<file path="src/rtl/des_key_scheduler.sv">
// Iterative DES key schedule: emits one 48-bit round subkey per accepted handshake,
// in K1..K16 order for encryption or K16..K1 order for decryption.
module des_key_scheduler (
    input  logic        clk,
    input  logic        rst_n,
    input  logic [64:1] key_in,
    input  logic        decrypt,
    input  logic        start,
    output logic        subkey_valid,
    input  logic        subkey_ready,
    output logic [48:1] subkey,
    output logic [4:1]  round_idx,
    output logic        busy,
    output logic        done
);

    typedef enum logic {
        ST_IDLE = 1'b0,
        ST_GEN  = 1'b1
    } state_t;

    // Tables use DES numbering: entry i names the source bit of output bit i+1.
    localparam int PC1_TAB [0:55] = '{
        57, 49, 41, 33, 25, 17,  9,
         1, 58, 50, 42, 34, 26, 18,
        10,  2, 59, 51, 43, 35, 27,
        19, 11,  3, 60, 52, 44, 36,
        63, 55, 47, 39, 31, 23, 15,
         7, 62, 54, 46, 38, 30, 22,
        14,  6, 61, 53, 45, 37, 29,
        21, 13,  5, 28, 20, 12,  4
    };

    localparam int PC2_TAB [0:47] = '{
        14, 17, 11, 24,  1,  5,
         3, 28, 15,  6, 21, 10,
        23, 19, 12,  4, 26,  8,
        16,  7, 27, 20, 13,  2,
        41, 52, 31, 37, 47, 55,
        30, 40, 51, 45, 33, 48,
        44, 49, 39, 56, 34, 53,
        46, 42, 50, 36, 29, 32
    };

    // Rounds 1, 2, 9 and 16 shift by one; every other round shifts by two.
    function automatic logic shift_is_two(input logic [4:0] rnd);
        return !((rnd == 5'd1) || (rnd == 5'd2) || (rnd == 5'd9) || (rnd == 5'd16));
    endfunction

    function automatic logic [28:1] rot_left(input logic [28:1] v, input logic two);
        return two ? {v[26:1], v[28:27]} : {v[27:1], v[28]};
    endfunction

    function automatic logic [28:1] rot_right(input logic [28:1] v, input logic two);
        return two ? {v[2:1], v[28:3]} : {v[1], v[28:2]};
    endfunction

    state_t      state_q, state_d;
    logic [28:1] c_q, c_d;
    logic [28:1] d_q, d_d;
    logic [3:0]  step_q, step_d;
    logic        dec_q, dec_d;
    logic        done_q, done_d;

    logic [56:1] pc1_key;
    logic [56:1] cd_cur;
    logic [48:1] pc2_out;
    logic        handshake;
    logic        unused_parity;

    // DES bit n of a [N:1] vector sits at index N+1-n.
    generate
        for (genvar gi = 0; gi < 56; gi++) begin : g_pc1
            assign pc1_key[56 - gi] = key_in[65 - PC1_TAB[gi]];
        end
        for (genvar gi = 0; gi < 48; gi++) begin : g_pc2
            assign pc2_out[48 - gi] = cd_cur[57 - PC2_TAB[gi]];
        end
    endgenerate

    assign unused_parity = ^{key_in[57], key_in[49], key_in[41], key_in[33],
                             key_in[25], key_in[17], key_in[9],  key_in[1]};

    assign cd_cur    = {c_q, d_q};
    assign handshake = (state_q == ST_GEN) && subkey_ready;

    always_comb begin
        state_d = state_q;
        c_d     = c_q;
        d_d     = d_q;
        step_d  = step_q;
        dec_d   = dec_q;
        done_d  = 1'b0;
        case (state_q)
            ST_IDLE: begin
                if (start) begin
                    // Decrypt starts from the unrotated halves: 28 total positions equals K16.
                    if (decrypt) begin
                        c_d = pc1_key[56:29];
                        d_d = pc1_key[28:1];
                    end else begin
                        c_d = rot_left(pc1_key[56:29], 1'b0);
                        d_d = rot_left(pc1_key[28:1], 1'b0);
                    end
                    dec_d   = decrypt;
                    step_d  = 4'd0;
                    state_d = ST_GEN;
                end
            end
            ST_GEN: begin
                if (handshake) begin
                    step_d = step_q + 4'd1;
                    if (step_q == 4'd15) begin
                        state_d = ST_IDLE;
                        done_d  = 1'b1;
                    end else if (dec_q) begin
                        c_d = rot_right(c_q, shift_is_two(5'd16 - {1'b0, step_q}));
                        d_d = rot_right(d_q, shift_is_two(5'd16 - {1'b0, step_q}));
                    end else begin
                        c_d = rot_left(c_q, shift_is_two({1'b0, step_q} + 5'd2));
                        d_d = rot_left(d_q, shift_is_two({1'b0, step_q} + 5'd2));
                    end
                end
            end
            default: state_d = ST_IDLE;
        endcase
    end

    always_ff @(posedge clk or negedge rst_n) begin
        if (!rst_n) begin
            state_q <= ST_IDLE;
            c_q     <= '0;
            d_q     <= '0;
            step_q  <= '0;
            dec_q   <= 1'b0;
            done_q  <= 1'b0;
        end else begin
            state_q <= state_d;
            c_q     <= c_d;
            d_q     <= d_d;
            step_q  <= step_d;
            dec_q   <= dec_d;
            done_q  <= done_d;
        end
    end

    assign subkey_valid = (state_q == ST_GEN);
    assign busy         = (state_q == ST_GEN);
    assign done         = done_q;
    assign subkey       = pc2_out;
    assign round_idx    = dec_q ? (4'd15 - step_q) : step_q;

endmodule

</file>
<file path="config.mk">
export PLATFORM = ihp-sg13g2
export DESIGN_NAME = des_key_scheduler
export DESIGN_NICKNAME = d
export VERILOG_FILES = /design/src/rtl/des_key_scheduler.sv
export SDC_FILE = /design/constraint.sdc
export NUM_CORES = 1
export LEC_CHECK = 0
export ABC_AREA = 1
export ABC_CLOCK_PERIOD_IN_PS = 3800
export BUFFER_PORTS_ARGS = -buffer_cell sg13g2_buf_1
export CAP_MARGIN = 20
export CORE_MARGIN = 35
export CORE_UTILIZATION = 60
export CTS_CLUSTER_DIAMETER = 100
export CTS_CLUSTER_SIZE = 7
export DETAILED_ROUTE_END_ITERATION = 10
export PLACE_DENSITY = 0.9
export SLEW_MARGIN = 20
export SYNTH_ARGS = -nofsm -noshare
export SYNTH_HDL_FRONTEND = slang
export SYNTH_SLANG_ARGS = --single-unit
</file>
<file path="constraint.sdc">
create_clock -name clk -period 3.8 [get_ports clk]
set_clock_uncertainty 0.2 [all_clocks]
set_input_delay 0 -clock clk [delete_from_list [all_inputs] [get_ports clk]]
set_output_delay 0 -clock clk [all_outputs]
set_load 0.02 [all_outputs]
</file>
* Yosys cells after proc, flatten, opt, wreduce, memory -nomap -nowiden
Index checks and enable logic that the tools add are counted.
Storage, ports and cells: output and inout port bits 55, logic and storage cells 60, bits in registers 63, input port bits 69
Cells by class: $add $sub $neg 4, bitwise logic cells 1, equal/unequal tests 12, reduce and logical (&&, ||, !) cells 10, muxes and demuxes 27
Operator list (count):
- two-way mux 28 bit | 14
- case mux 28 bit (2 select lines) | 2
- two-way mux 4 bit | 3
- equality test 5 x 1 -> 1 bit (second input constant) | 2
- equality test 5 x 2 -> 1 bit (second input constant) | 2
- equality test 5 x 4 -> 1 bit (second input constant) | 2
- equality test 5 bit (second input constant) | 2
- case mux 4 bit (2 select lines) | 1
- logical OR 1 bit | 6
- two-way mux 1 bit | 6
- adder 4 x 2 -> 5 bit (second input constant) | 1
- subtractor 5 x 4 -> 5 bit (first input constant) | 1
- adder 4 x 1 -> 4 bit (second input constant) | 1
- equality test 4 bit (second input constant) | 1
- != test 2 bit (second input constant) | 2
- AND reduction 2 bit | 2
- subtractor 4 bit (first input constant) | 1
- AND reduction 3 bit | 1
- != test 2 x 1 -> 1 bit (second input constant) | 1
- case mux 1 bit (2 select lines) | 1
- logical AND 1 bit | 1
- NOT 1 bit | 1

* Depth between registers and ports, before layout
Gate-level depths: netlist of the first run.
depth in word-level cells 10, mapped depth 13, gate-level depth less buffers 10

* Worst setup path after synthesis of the first run
OpenSTA, ideal clock, no wires.
kind register to register, from reg state_q, in the netlist busy, to reg c_q[1] (netlist name), slack 2.484 ns, cell stages (with the launch flop) 11, path buffers 4, library setup time 0.117 ns, required time 3.483 ns, data arrival time 0.999 ns, period minus slack after synthesis 1.316 ns, cells stage by stage dfrbpq_1 -> buf_4 -> nand2_1 -> inv_2 -> a21oi_2 -> buf_8 -> buf_16 -> buf_2 -> a21oi_1 -> nand2_2 -> nand2_2
On the way: cells in the longest elaborated chain, start to end 3, elaborated cells between the ends (all ways) 7, those cells by class eq/ne (3); mux (1); bitwise (1); reduce/logical (2)
Ends and longest elaborated chain:
- start: declaration | line 58 | state_t state_q, state_d;
- start signal: assignment | line 138 | state_q <= state_d;
- logical AND 1 bit / NOT 1 bit (equally long branches)
- != test 2 x 1 -> 1 bit (no line) / != test 2 bit (equally long branches)
- AND reduction 3 bit (no line)
- end signal: assignment | line 132 | c_q <= '0;
- end signal: assignment | line 139 | c_q <= c_d;
- end: declaration | line 59 | logic [28:1] c_q, c_d;
Several ways; a longest one is shown, not always the timed one. A chain may end at the register's enable or synchronous reset.

* Worst setup path after layout of the first run
from reg step_q[1], to reg d_q[13] (netlist name)
On the way: cells in the longest elaborated chain, start to end 10, elaborated cells between the ends (all ways) 25, those cells by class add/sub (2); eq/ne (10); mux (6); reduce/logical (7)
Ends and longest elaborated chain:
- start: declaration | line 61 | logic [3:0] step_q, step_d;
- start signal: assignment | line 141 | step_q <= step_d;
- subtractor 5 x 4 -> 5 bit / adder 4 x 2 -> 5 bit (equally long branches) | line 118, 121
- equality test 5 x 1 -> 1 bit / equality test 5 x 2 -> 1 bit (equally long branches) | line 47 | return !((rnd == 5'd1) || (rnd == 5'd2) || (rnd == 5'd9) || (rnd == 5'd16));
- logical OR 1 bit (3 in a row) | line 47
- two-way mux 28 bit (on tied branches) | line 55, 51
- two-way mux 28 bit | line 116 | end else if (dec_q) begin
- two-way mux 28 bit | line 113 | if (step_q == 4'd15) begin
- two-way mux 28 bit | line 111 | if (handshake) begin
- case mux 28 bit (2 select lines) | line 94 | case (state_q)
- end signal: assignment | line 133 | d_q <= '0;
- end signal: assignment | line 140 | d_q <= d_d;
- end: declaration | line 60 | logic [28:1] d_q, d_d;
Several ways; a longest one is shown, not always the timed one. The select of a mux whose other input is x is not followed.

==> impl_results.md, run 1 <==
* Status: complete, but fails checks
* Failing checks: max-fanout violations
* Achievable frequency at 403.2 MHz
* Nets at 1,423
* Biggest area consumer among synthesized cells: dfrbpq_1
* Vias at approximately 8,200
* Vias in the first global route at 7,645
* Top cells by area, synth: dfrbpq_1 24%, nand2_1 19%, nand3_1 12%
* Largest net degree at the start of global routing at 17
* Io pins at 124
* Clk buf depth at 2
* Final Hold Vio Count at 0
* WHS Path Cells at 2
* Most common cell in the synthesized netlist: nand2_1
* Total wire length at 32,470 um
* Antenna viol nets, final at 0
* Total grt overflow at 0
* Cell area power density at between 400 and 500 nW/um^2
* Worst setup EP type: flop
* Max Cap Violations at 0
* Worst-path maximum fanout at 8
* Fraction of layout cells with a size suffix above 1 at 14.12%
* Antenna violations before repair at 0
* Reg2reg end: d_q[13]
* Post-cts resize count at 0
* Via-per-instance ratio at 6.061
* Core area at about 20,000 um^2
* Clock transition at path regs at around 30 ps
* Final Max Slew Viols at 0
* Ys flop type: dfrbpq_1
* Endpoint, Worst Hold: c_q[16]
* Post-synth cell types at 22
* N_diodes at 0
* Max-fanout violation count at 1
* Fin crit period at approximately 2500 ps
* Period utilisation layout at 65.27%
* Synth cell count leaders: 330 x nand2_1, 171 x nand3_1, 125 x nand2_2, 115 x a21oi_1, 79 x buf_1
* Initial DRT Pass Iterations at 4
* Initial Util at 62.80%
* CTS buffer count at 17
* Mapped Nets at about 1,200
* Leakage at 459.2 nW
* Hpwl dp at 23,340 um
* VDD IR-drop max at slightly below 7 mV
* Die area at 46,720 um^2
* DR WL/cell at 24.00 um
* Worst-Margin Slew at 246.6 ps
* Synth warnings at 1
* Worst Hold Launch: c_q[16]
* Top cell type's share of synthesized area at approximately a quarter
* Critical R2R Launch: step_q[1]
* Overall Power at roughly 6.1 mW
* Post-Syn Area per Cell at between 10 and 15 um^2
* Global-route wire length before repair at ~51,000 um
* Post-synthesis sequential area ratio at 24.08%
* Slew headroom at 90.16%
* H-tree depth at 4
* CTS tree: done
* Final setup viols at 0
* Layout overhead on the synthesized area at 18.32%
* Post-Syn Area at 12,820 um^2
* Worst setup SP type: flop
* Path type of the worst setup path: flop to flop
* Worst endpoint data arrival time at 2470 ps
* Post-Syn Instances at 1,143
* Routability Congestion at roughly 0.52
* Setup slack, reg-to-reg at 1320 ps
* Tap cell count at 0
* Critical Path RT at 3780 ps
* Residual DRC at 0
* CTS root buf: buf_8
* Yosys reg bits at 63
* Number of DRC markers in iteration 0 at 627
* Fin Setup TNS at 0 ps
* I/O Buffers at 115
* Die Height at 216.2 um
* Worst hold path type: flop to flop
* Num rows at 37
* Clk sink count at 63
* Gr usage total at 9.008%
* Worst-skew pair later-pin latency at 300 ps
* Die width at ~220 um
* RSZ-0062 raised after global routing: false
* Worst r2r path cells at 13
==> registers in the layout, summed over array words and instances (netlist names) <==
name,count
busy,1
c_q,28
d_q,28
dec_q,1
done,1
step_q,4
==> layout make-up <==
class | count | area (um^2)
Clock buffer | 17 | 749.3
Clock inverter | 1 | 5.443
Fill cell | 932 | 5244
Inverter | 63 | 346.6
Multi-Input combinational cell | 876 | 7753
Sequential cell | 63 | 3086
Timing Repair Buffer | 333 | 3224
==> report_power, final <==
part	switching [mW]	total [mW]	internal, mW
registers	0.157	1.50	1.34
clock network	0.252	0.882	0.630
logic	2.19	3.70	1.51
==> critical path, stage by stage (launching register included) <==
cell and delay, ps:
dfrbpq_1 270, nand3_1 190, inv_2 70, nand2_2 60, a21oi_2 170, buf_1 220, buf_1 170, buf_1 150
buf_1 160, buf_1 180, a21oi_1 60, dlygate4sd3_1 390, nand2_2 40, nand2_2 30
==> worst max path at each step <==
stage | startpoint | end | slack (ps)
3_5_place_dp | busy | d_q[16] | 1730
5_1_grt | busy | d_q[13] | 1160
3_3_place_gp | busy | d_q[14] | 1760
6_report | step_q[1] | d_q[13] | 1320
2_1_floorplan | busy | c_q[1] | 2480
4_1_cts | busy | d_q[13] | 1350
==> cell families (layout without fill, tap and decap cells) <==
group / count (synthesis) / in the layout / synth area share, %
and+or+nand+nor: 754 / 754 / 51.64
DFF: 63 / 63 / 24.08
AOI/OAI and AO/OA: 118 / 118 / 8.395
buffers and inverters: 204 / 414 / 15.43
xor gates and xnor gates: 4 / 4 / 0.4530
==> timing repair <==
action                                 in CTS  in global routing
hold buffers                               89                  0
setup buffers                               0                  0
endpoints found under the hold margin      67                  0
==> layout by cell type, fill, tap and decap left out, drive strengths merged <==
master	Yosys	layout
nand3	171	171
dfrbpq	63	63
o21ai	2	2
nor3	2	2
buf	141	261
nor2b	114	114
nor2	10	10
inv	63	64
a21oi	116	116
nand2	455	455
xor2	4	4
nand2b	2	2
dlygate4sd3	0	89
==> layer usage <==
metal	routed length (um)	vias to the layer above	share of wire, %	GRT usage, %
Metal3	12640	534	39	12.25
Metal1	-	4029	-	-
Metal2	16270	3634	50	23.86
Metal4	3547	4	11	1.286
Metal5	7	-	0.022	0
==> stage by stage <==
step | worst slack (ps) | area, um^2 | utilization (%) | std cells | hold WS [ps]
floorplan | 2484 | 12820 | - | 1143 | -103.0
global placement | 1762 | 12960 | 63.49 | 1246 | 7.576
detailed placement | 1731 | 12960 | 63.49 | 1246 | 15.12
CTS | 1351 | 15160 | 74.31 | 1353 | 99.73
global route | 1162 | 15160 | 74.31 | 1353 | 117.5
finish | 1320 | 15160 | 74.31 | 1353 | 98.35
Power figures use the tool's default switching activity.
==> inputs of run 2 (changes only) <==
- ABC_CLOCK_PERIOD_IN_PS: 3800 -> 2300
- clock period: 3.8 -> 2.3 ns (I/O delays scaled with it)
==> impl_results.md, run 2 (synthesized netlist as in run 1, its figures left out) <==
* Biggest regs: c_q: 28 flops, d_q: 28 flops, step_q: 4 flops
* Io pins at 124
* Antenna violations before repair at 0
* Worst Setup EP: d_q[18]
* H-tree depth at 4
* Total grt overflow at 0
* Setup slack, reg-to-reg at 130 ps
* Largest net degree at the start of global routing at 17
* Fraction of layout cells with a size suffix above 1 at 14.22%
* Worst-skew pair later-pin latency at approximately 300 ps
* Antenna viol nets, final at 0
* Hpwl dp at 23,750 um
* Buf+Inv Stages, Crit Path at 4
* RSZ-0062 raised after global routing: false
* Switching pwr at approximately 4.4 mW
* Initial Util at 62.80%
* Fin Setup TNS at 0 ps
* CP cell instances: nand3_1 -> inv_2 -> nand2_2 -> a21oi_2 -> buf_1 -> buf_1 -> a21oi_1 -> dlygate4sd3_1 -> nand2_2 -> nand2_2
* Critical path's most frequent cell: nand2_2
* Total wire length at 33,340 um
* CP startpoint: step_q[1]
* Most frequent cells in the layout: 330 x nand2_1, 243 x buf_1, 171 x nand3_1, 125 x nand2_2, 115 x a21oi_1
* Gr busiest metal: Metal2
* Clk sink count at 63
* Period utilisation layout at 94.29%
* Achievable frequency at 461.1 MHz
* Clock transition at path regs at 30 ps
* Worst-path maximum fanout at 8
* I/O Buffers at 115
* Routability Congestion at 0.5200
* Nets at 1,434
* CTS root buf: buf_8
* Worst setup EP type: flop
* Slowest cell on crit path: dlygate4sd3_1
* Post-CTS setup repair buffer count at 0
* Slowest stage delay, CP at 410 ps
* Via-per-instance ratio at around 6.1
* Metal2 Usage GRT at between 20% and 30%
* Worst hold path type: flop to flop
* Sequential share of power at 24.5%
* Die area at approximately 47,000 um^2
* Max-fanout violation count at 1
* Switching Fraction at a little over two fifths
* Worst setup SP type: flop
* Commonest non-fill, non-tap cell in the layout: nand2_1
* Die width at 216.2 um
* Failing checks: max-fanout violations
* Place WS at around 460 ps
* Slew headroom at between 80% and 90%
* Comb power frac at 60.9%
* Critical Path RT at 2280 ps
* Status: complete, but fails checks
* Final Max Slew Viols at 0
* N_diodes at 0
* Core area at 20,410 um^2
* Part of the power in the clock network at ~15%
* Path type of the worst setup path: flop to flop
* Reg2reg end: d_q[18]
* Worst Slack Setup Final at between 100 and 150 ps
* Critical R2R Launch: step_q[1]
* Clk buf depth at 2
* Worst endpoint data arrival time at ~2200 ps
* Tap cell count at 0
* CTS tree: done
* Fin crit period at 2169 ps
* Final setup viols at 0
* Cells after DPL at 1,248
* Max Cap Violations at 0
* Num rows at 37
* Worst Hold Launch: c_q[20]
* Crit path max-delay family: buffers and inverters
* Final Hold Vio Count at 0
* Levels on crit path at 10
* CTS buffer count at 17
* Leakage at 452.1 nW
* Gr usage total at 9.181%
* FILL cells at 934
* Cell area power density at 661.5 nW/um^2
* Final Non-Filler Cells at ~1,400
* VDD IR-drop max at 25.55 mV
* Metal4 usage at 0.4982%
* Metal3 usage at 12.52%
* Global-route wire length before repair at 52,040 um
* Vias at 8,291
* Residual DRC at 0
* Worst r2r path cells at 10
* Worst-Margin Slew at 308.5 ps
* Number of DRC markers in iteration 0 at 724
* Layout overhead on the synthesized area at 19.62%
* Initial DRT Pass Iterations at 7
* DR WL/cell at 24.44 um
* Pint at 5.765 mW
* Vias in the first global route at 7,638
* Die Height at roughly 220 um
[run 2: cell count changes in the layout (fill, tap and decap cells not counted), sizes merged]
cell / delta
dlygate4sd3: +9
buf: +2
[run 2: worst min-delay path by stage]
| stage | cells after the start | slack [ps] | to |
|---|---|---|---|
| floorplan | 0 | -100 | busy |
| global placement | 3 | 9 | busy |
| detailed placement | 3 | 8 | busy |
| CTS | 2 | 100 | c_q[20] |
| global route | 2 | 110 | c_q[20] |
| finish | 2 | 100 | c_q[20] |
[run 2: power groups by stage]
stage               registers [mW]  clock network [mW]  logic [mW]
floorplan                     2.37                   0        5.19
global placement              2.46                   0        5.48
detailed placement            2.48                   0        5.66
CTS                           2.47                1.48        6.01
global route                  2.53                1.53        6.76
finish                        2.48                1.48        6.18
[run 2: what timing repair did]
item                       CTS  global route
setup endpoints to repair    0             3
hold endpoints to repair    66             0
hold buffers                98             0
resized for setup            0             1
[run 2: area by class of cell]
cell class,count,area (um^2),share of cell area [%]
multi-input cells,876,7753,50.57
repair buffers,344,3391,22.12
flip-flops and latches,63,3086,20.13
clock buffers,17,749.3,4.888
inverters,63,346.6,2.260
clock inverters,1,5.443,0.03550
[run 2: worst register-to-register path: stages, from the launching register on]
cell and delay [ps]:
dfrbpq_1 280, nand3_1 220, inv_2 80, nand2_2 60, a21oi_2 250, buf_1 220
buf_1 180, a21oi_1 60, dlygate4sd3_1 410, nand2_2 50, nand2_2 40
[run 2: metrics by stage]
stage / hold slack, ps / power (mW) / util (%) / instance area [um^2]
after floorplan: -103.0 / 7.555 / - / 12820
after global placement: 9.198 / 7.945 / 63.58 / 12970
after detailed placement: 7.694 / 8.142 / 63.58 / 12970
after CTS: 95.27 / 9.954 / 75.12 / 15330
after global routing: 111.4 / 10.82 / 75.12 / 15330
final: 98.90 / 10.14 / 75.12 / 15330
[run 2: layer usage]
layer / wire (um) / vias to the layer above / share of wire (%)
Metal1: - / 4042 / -
Metal2: 16990 / 3692 / 51
Metal3: 13070 / 557 / 39
Metal4: 3274 / 0 / 9.8
Metal5: 0 / - / 0
==> inputs of run 3 (changes only) <==
- ABC_CLOCK_PERIOD_IN_PS: 2300 -> 2700
- clock period: 2.3 -> 2.7 ns (I/O delays scaled with it)
==> impl_results.md, run 3 (synthesized netlist as in run 1, its figures left out) <==
* Final setup viols at 0
* Total grt overflow at 0
* Metal2 Wirelength at 16,950 um
* Worst Setup EP: d_q[11]
* Worst setup SP type: flop
* Clk sink count at 63
* Clock transition at path regs at 30 ps
* Fin Setup TNS at 0 ps
* Final Non-Filler Cells at 1,346
* H-tree depth at 4
* Max Cap Violations at 0
* N_diodes at 0
* Worst-Margin Slew at 337.8 ps
* Top layer in use: Metal5
* Die width at 216.2 um
* Post-cts resize count at 0
* Routability Congestion at 0.5195
* Gr usage total at under 10%
* Achievable frequency at 424.0 MHz
* Number of DRC markers in iteration 0 at 710
* Global-route wire length before repair at approximately 52,000 um
* Worst endpoint data arrival time at 2340 ps
* DR WL Metal4 at ~3400 um
* Fin crit period at 2358 ps
* FILL cells at 958
* Antenna violations before repair at 0
* Setup slack, reg-to-reg at between 300 and 400 ps
* Post-CTS setup repair buffer count at 0
* Period utilisation layout at between 80% and 90%
* Clk buf depth at 2
* Failing checks: max-fanout violations
* Hold Slack at 104.7 ps
* Metal3 routed WL at approximately 13,000 um
* Largest net degree at the start of global routing at 17
* Commonest non-fill, non-tap cell in the layout: nand2_1
* Fraction of layout cells with a size suffix above 1 at 14.26%
* Status: complete, but fails checks
* Initial DRT Pass Iterations at 5
* Initial Util at 62.80%
* Path type of the worst setup path: flop to flop
* I/O Buffers at 115
* Core area at 20,410 um^2
* Hpwl dp at 23,630 um
* Worst hold path type: flop to flop
* Cell area power density at 568.6 nW/um^2
* Critical Path RT at roughly 2700 ps
* CTS tree: done
* Die Height at 216.2 um
* Worst-path maximum fanout at 8
* Vias in the first global route at 7,686
* Num rows at 37
* Critical R2R Launch: step_q[1]
* Reg2reg end: d_q[11]
* Nets at 1,416
* Worst setup EP type: flop
* CTS root buf: buf_8
* Vias at about 8,200
* Worst Hold Launch: d_q[3]
* Finished Cell Area at 15,080 um^2
* Layout overhead on the synthesized area at 17.65%
* Most frequent cells in the layout: 330 x nand2_1, 240 x buf_1, 171 x nand3_1, 125 x nand2_2, 115 x a21oi_1
* Final Max Slew Viols at 0
* VDD IR-drop max at 10.36 mV
* Worst r2r path cells at 11
* DR WL/cell at 24.64 um
* Max-fanout violation count at 1
* Residual DRC at 0
* Worst-skew pair later-pin latency at 300 ps
* CTS Hold Bufs at 85
* Slew headroom at around 87%
* Final Hold Vio Count at 0
* CTS buffer count at 17
* RSZ-0062 raised after global routing: false
* Placed instance area at 12,940 um^2
* CP startpoint: step_q[1]
* Tap cell count at 0
* Total wire length at 33,170 um
* Cells after DPL at 1,243
* Antenna viol nets, final at 0
* Die area at 46,720 um^2
* Biggest regs: c_q: 28 flops, d_q: 28 flops, step_q: 4 flops
* Via-per-instance ratio at 6.128
* Io pins at approximately 120
* Leakage at 461.7 nW
run 3: changes by cell type in the layout (fill, tap and decap cells not counted), sizes merged:
| cell | previous run | this run |
|---|---|---|
| buf | 263 | 258 |
| dlygate4sd3 | 98 | 85 |
run 3: layer usage:
layer | track usage [%] | vias up
Metal4 | 0.7246 | 15
Metal5 | 0 | -
Metal1 | - | 4015
Metal2 | 25.49 | 3662
Metal3 | 12.37 | 556
run 3: layout make-up:
cell class,count,area (um^2),share of cell area [%]
Clock buffer,17,749.3,4.969
Inverter,63,346.6,2.298
Multi-Input combinational cell,876,7753,51.41
Sequential cell,63,3086,20.47
Timing Repair Buffer,326,3139,20.82
Clock inverter,1,5.443,0.03610
run 3: worst min path at each step:
stage,end,slack (ps),depth (start not counted)
after floorplan,busy,-100,0
after global placement,busy,9,3
after detailed placement,busy,20,3
after CTS,c_q[20],90,2
after global routing,d_q[3],120,2
final,d_q[3],100,2
run 3: power breakdown:
part | internal [mW] | switching (mW) | total, mW
clock | 0.887 | 0.364 | 1.25
combinational | 2.10 | 3.12 | 5.22
sequential | 1.89 | 0.220 | 2.11
total | 4.87 | 3.70 | 8.57
run 3: through the flow:
| step | setup WS, ps | util, % | total power, mW |
|---|---|---|---|
| 6_report | 341.7 | 73.89 | 8.574 |
| 5_1_grt | 242.3 | 73.89 | 9.178 |
| 4_1_cts | 451.2 | 73.89 | 8.430 |
| 3_5_place_dp | 825.7 | 63.39 | 6.927 |
| 3_3_place_gp | 905.5 | 63.39 | 6.758 |
| 2_1_floorplan | 1384 | - | 6.436 |
run 3: worst max-delay path, stage by stage, from the launching register on:
cell	delay [ps]
dfrbpq_1	280
nand3_1	230
inv_2	90
nand2_2	70
a21oi_2	240
buf_2	200
buf_1	170
buf_1	190
a21oi_1	70
dlygate4sd3_1	400
nand2_2	50
nand2_2	40
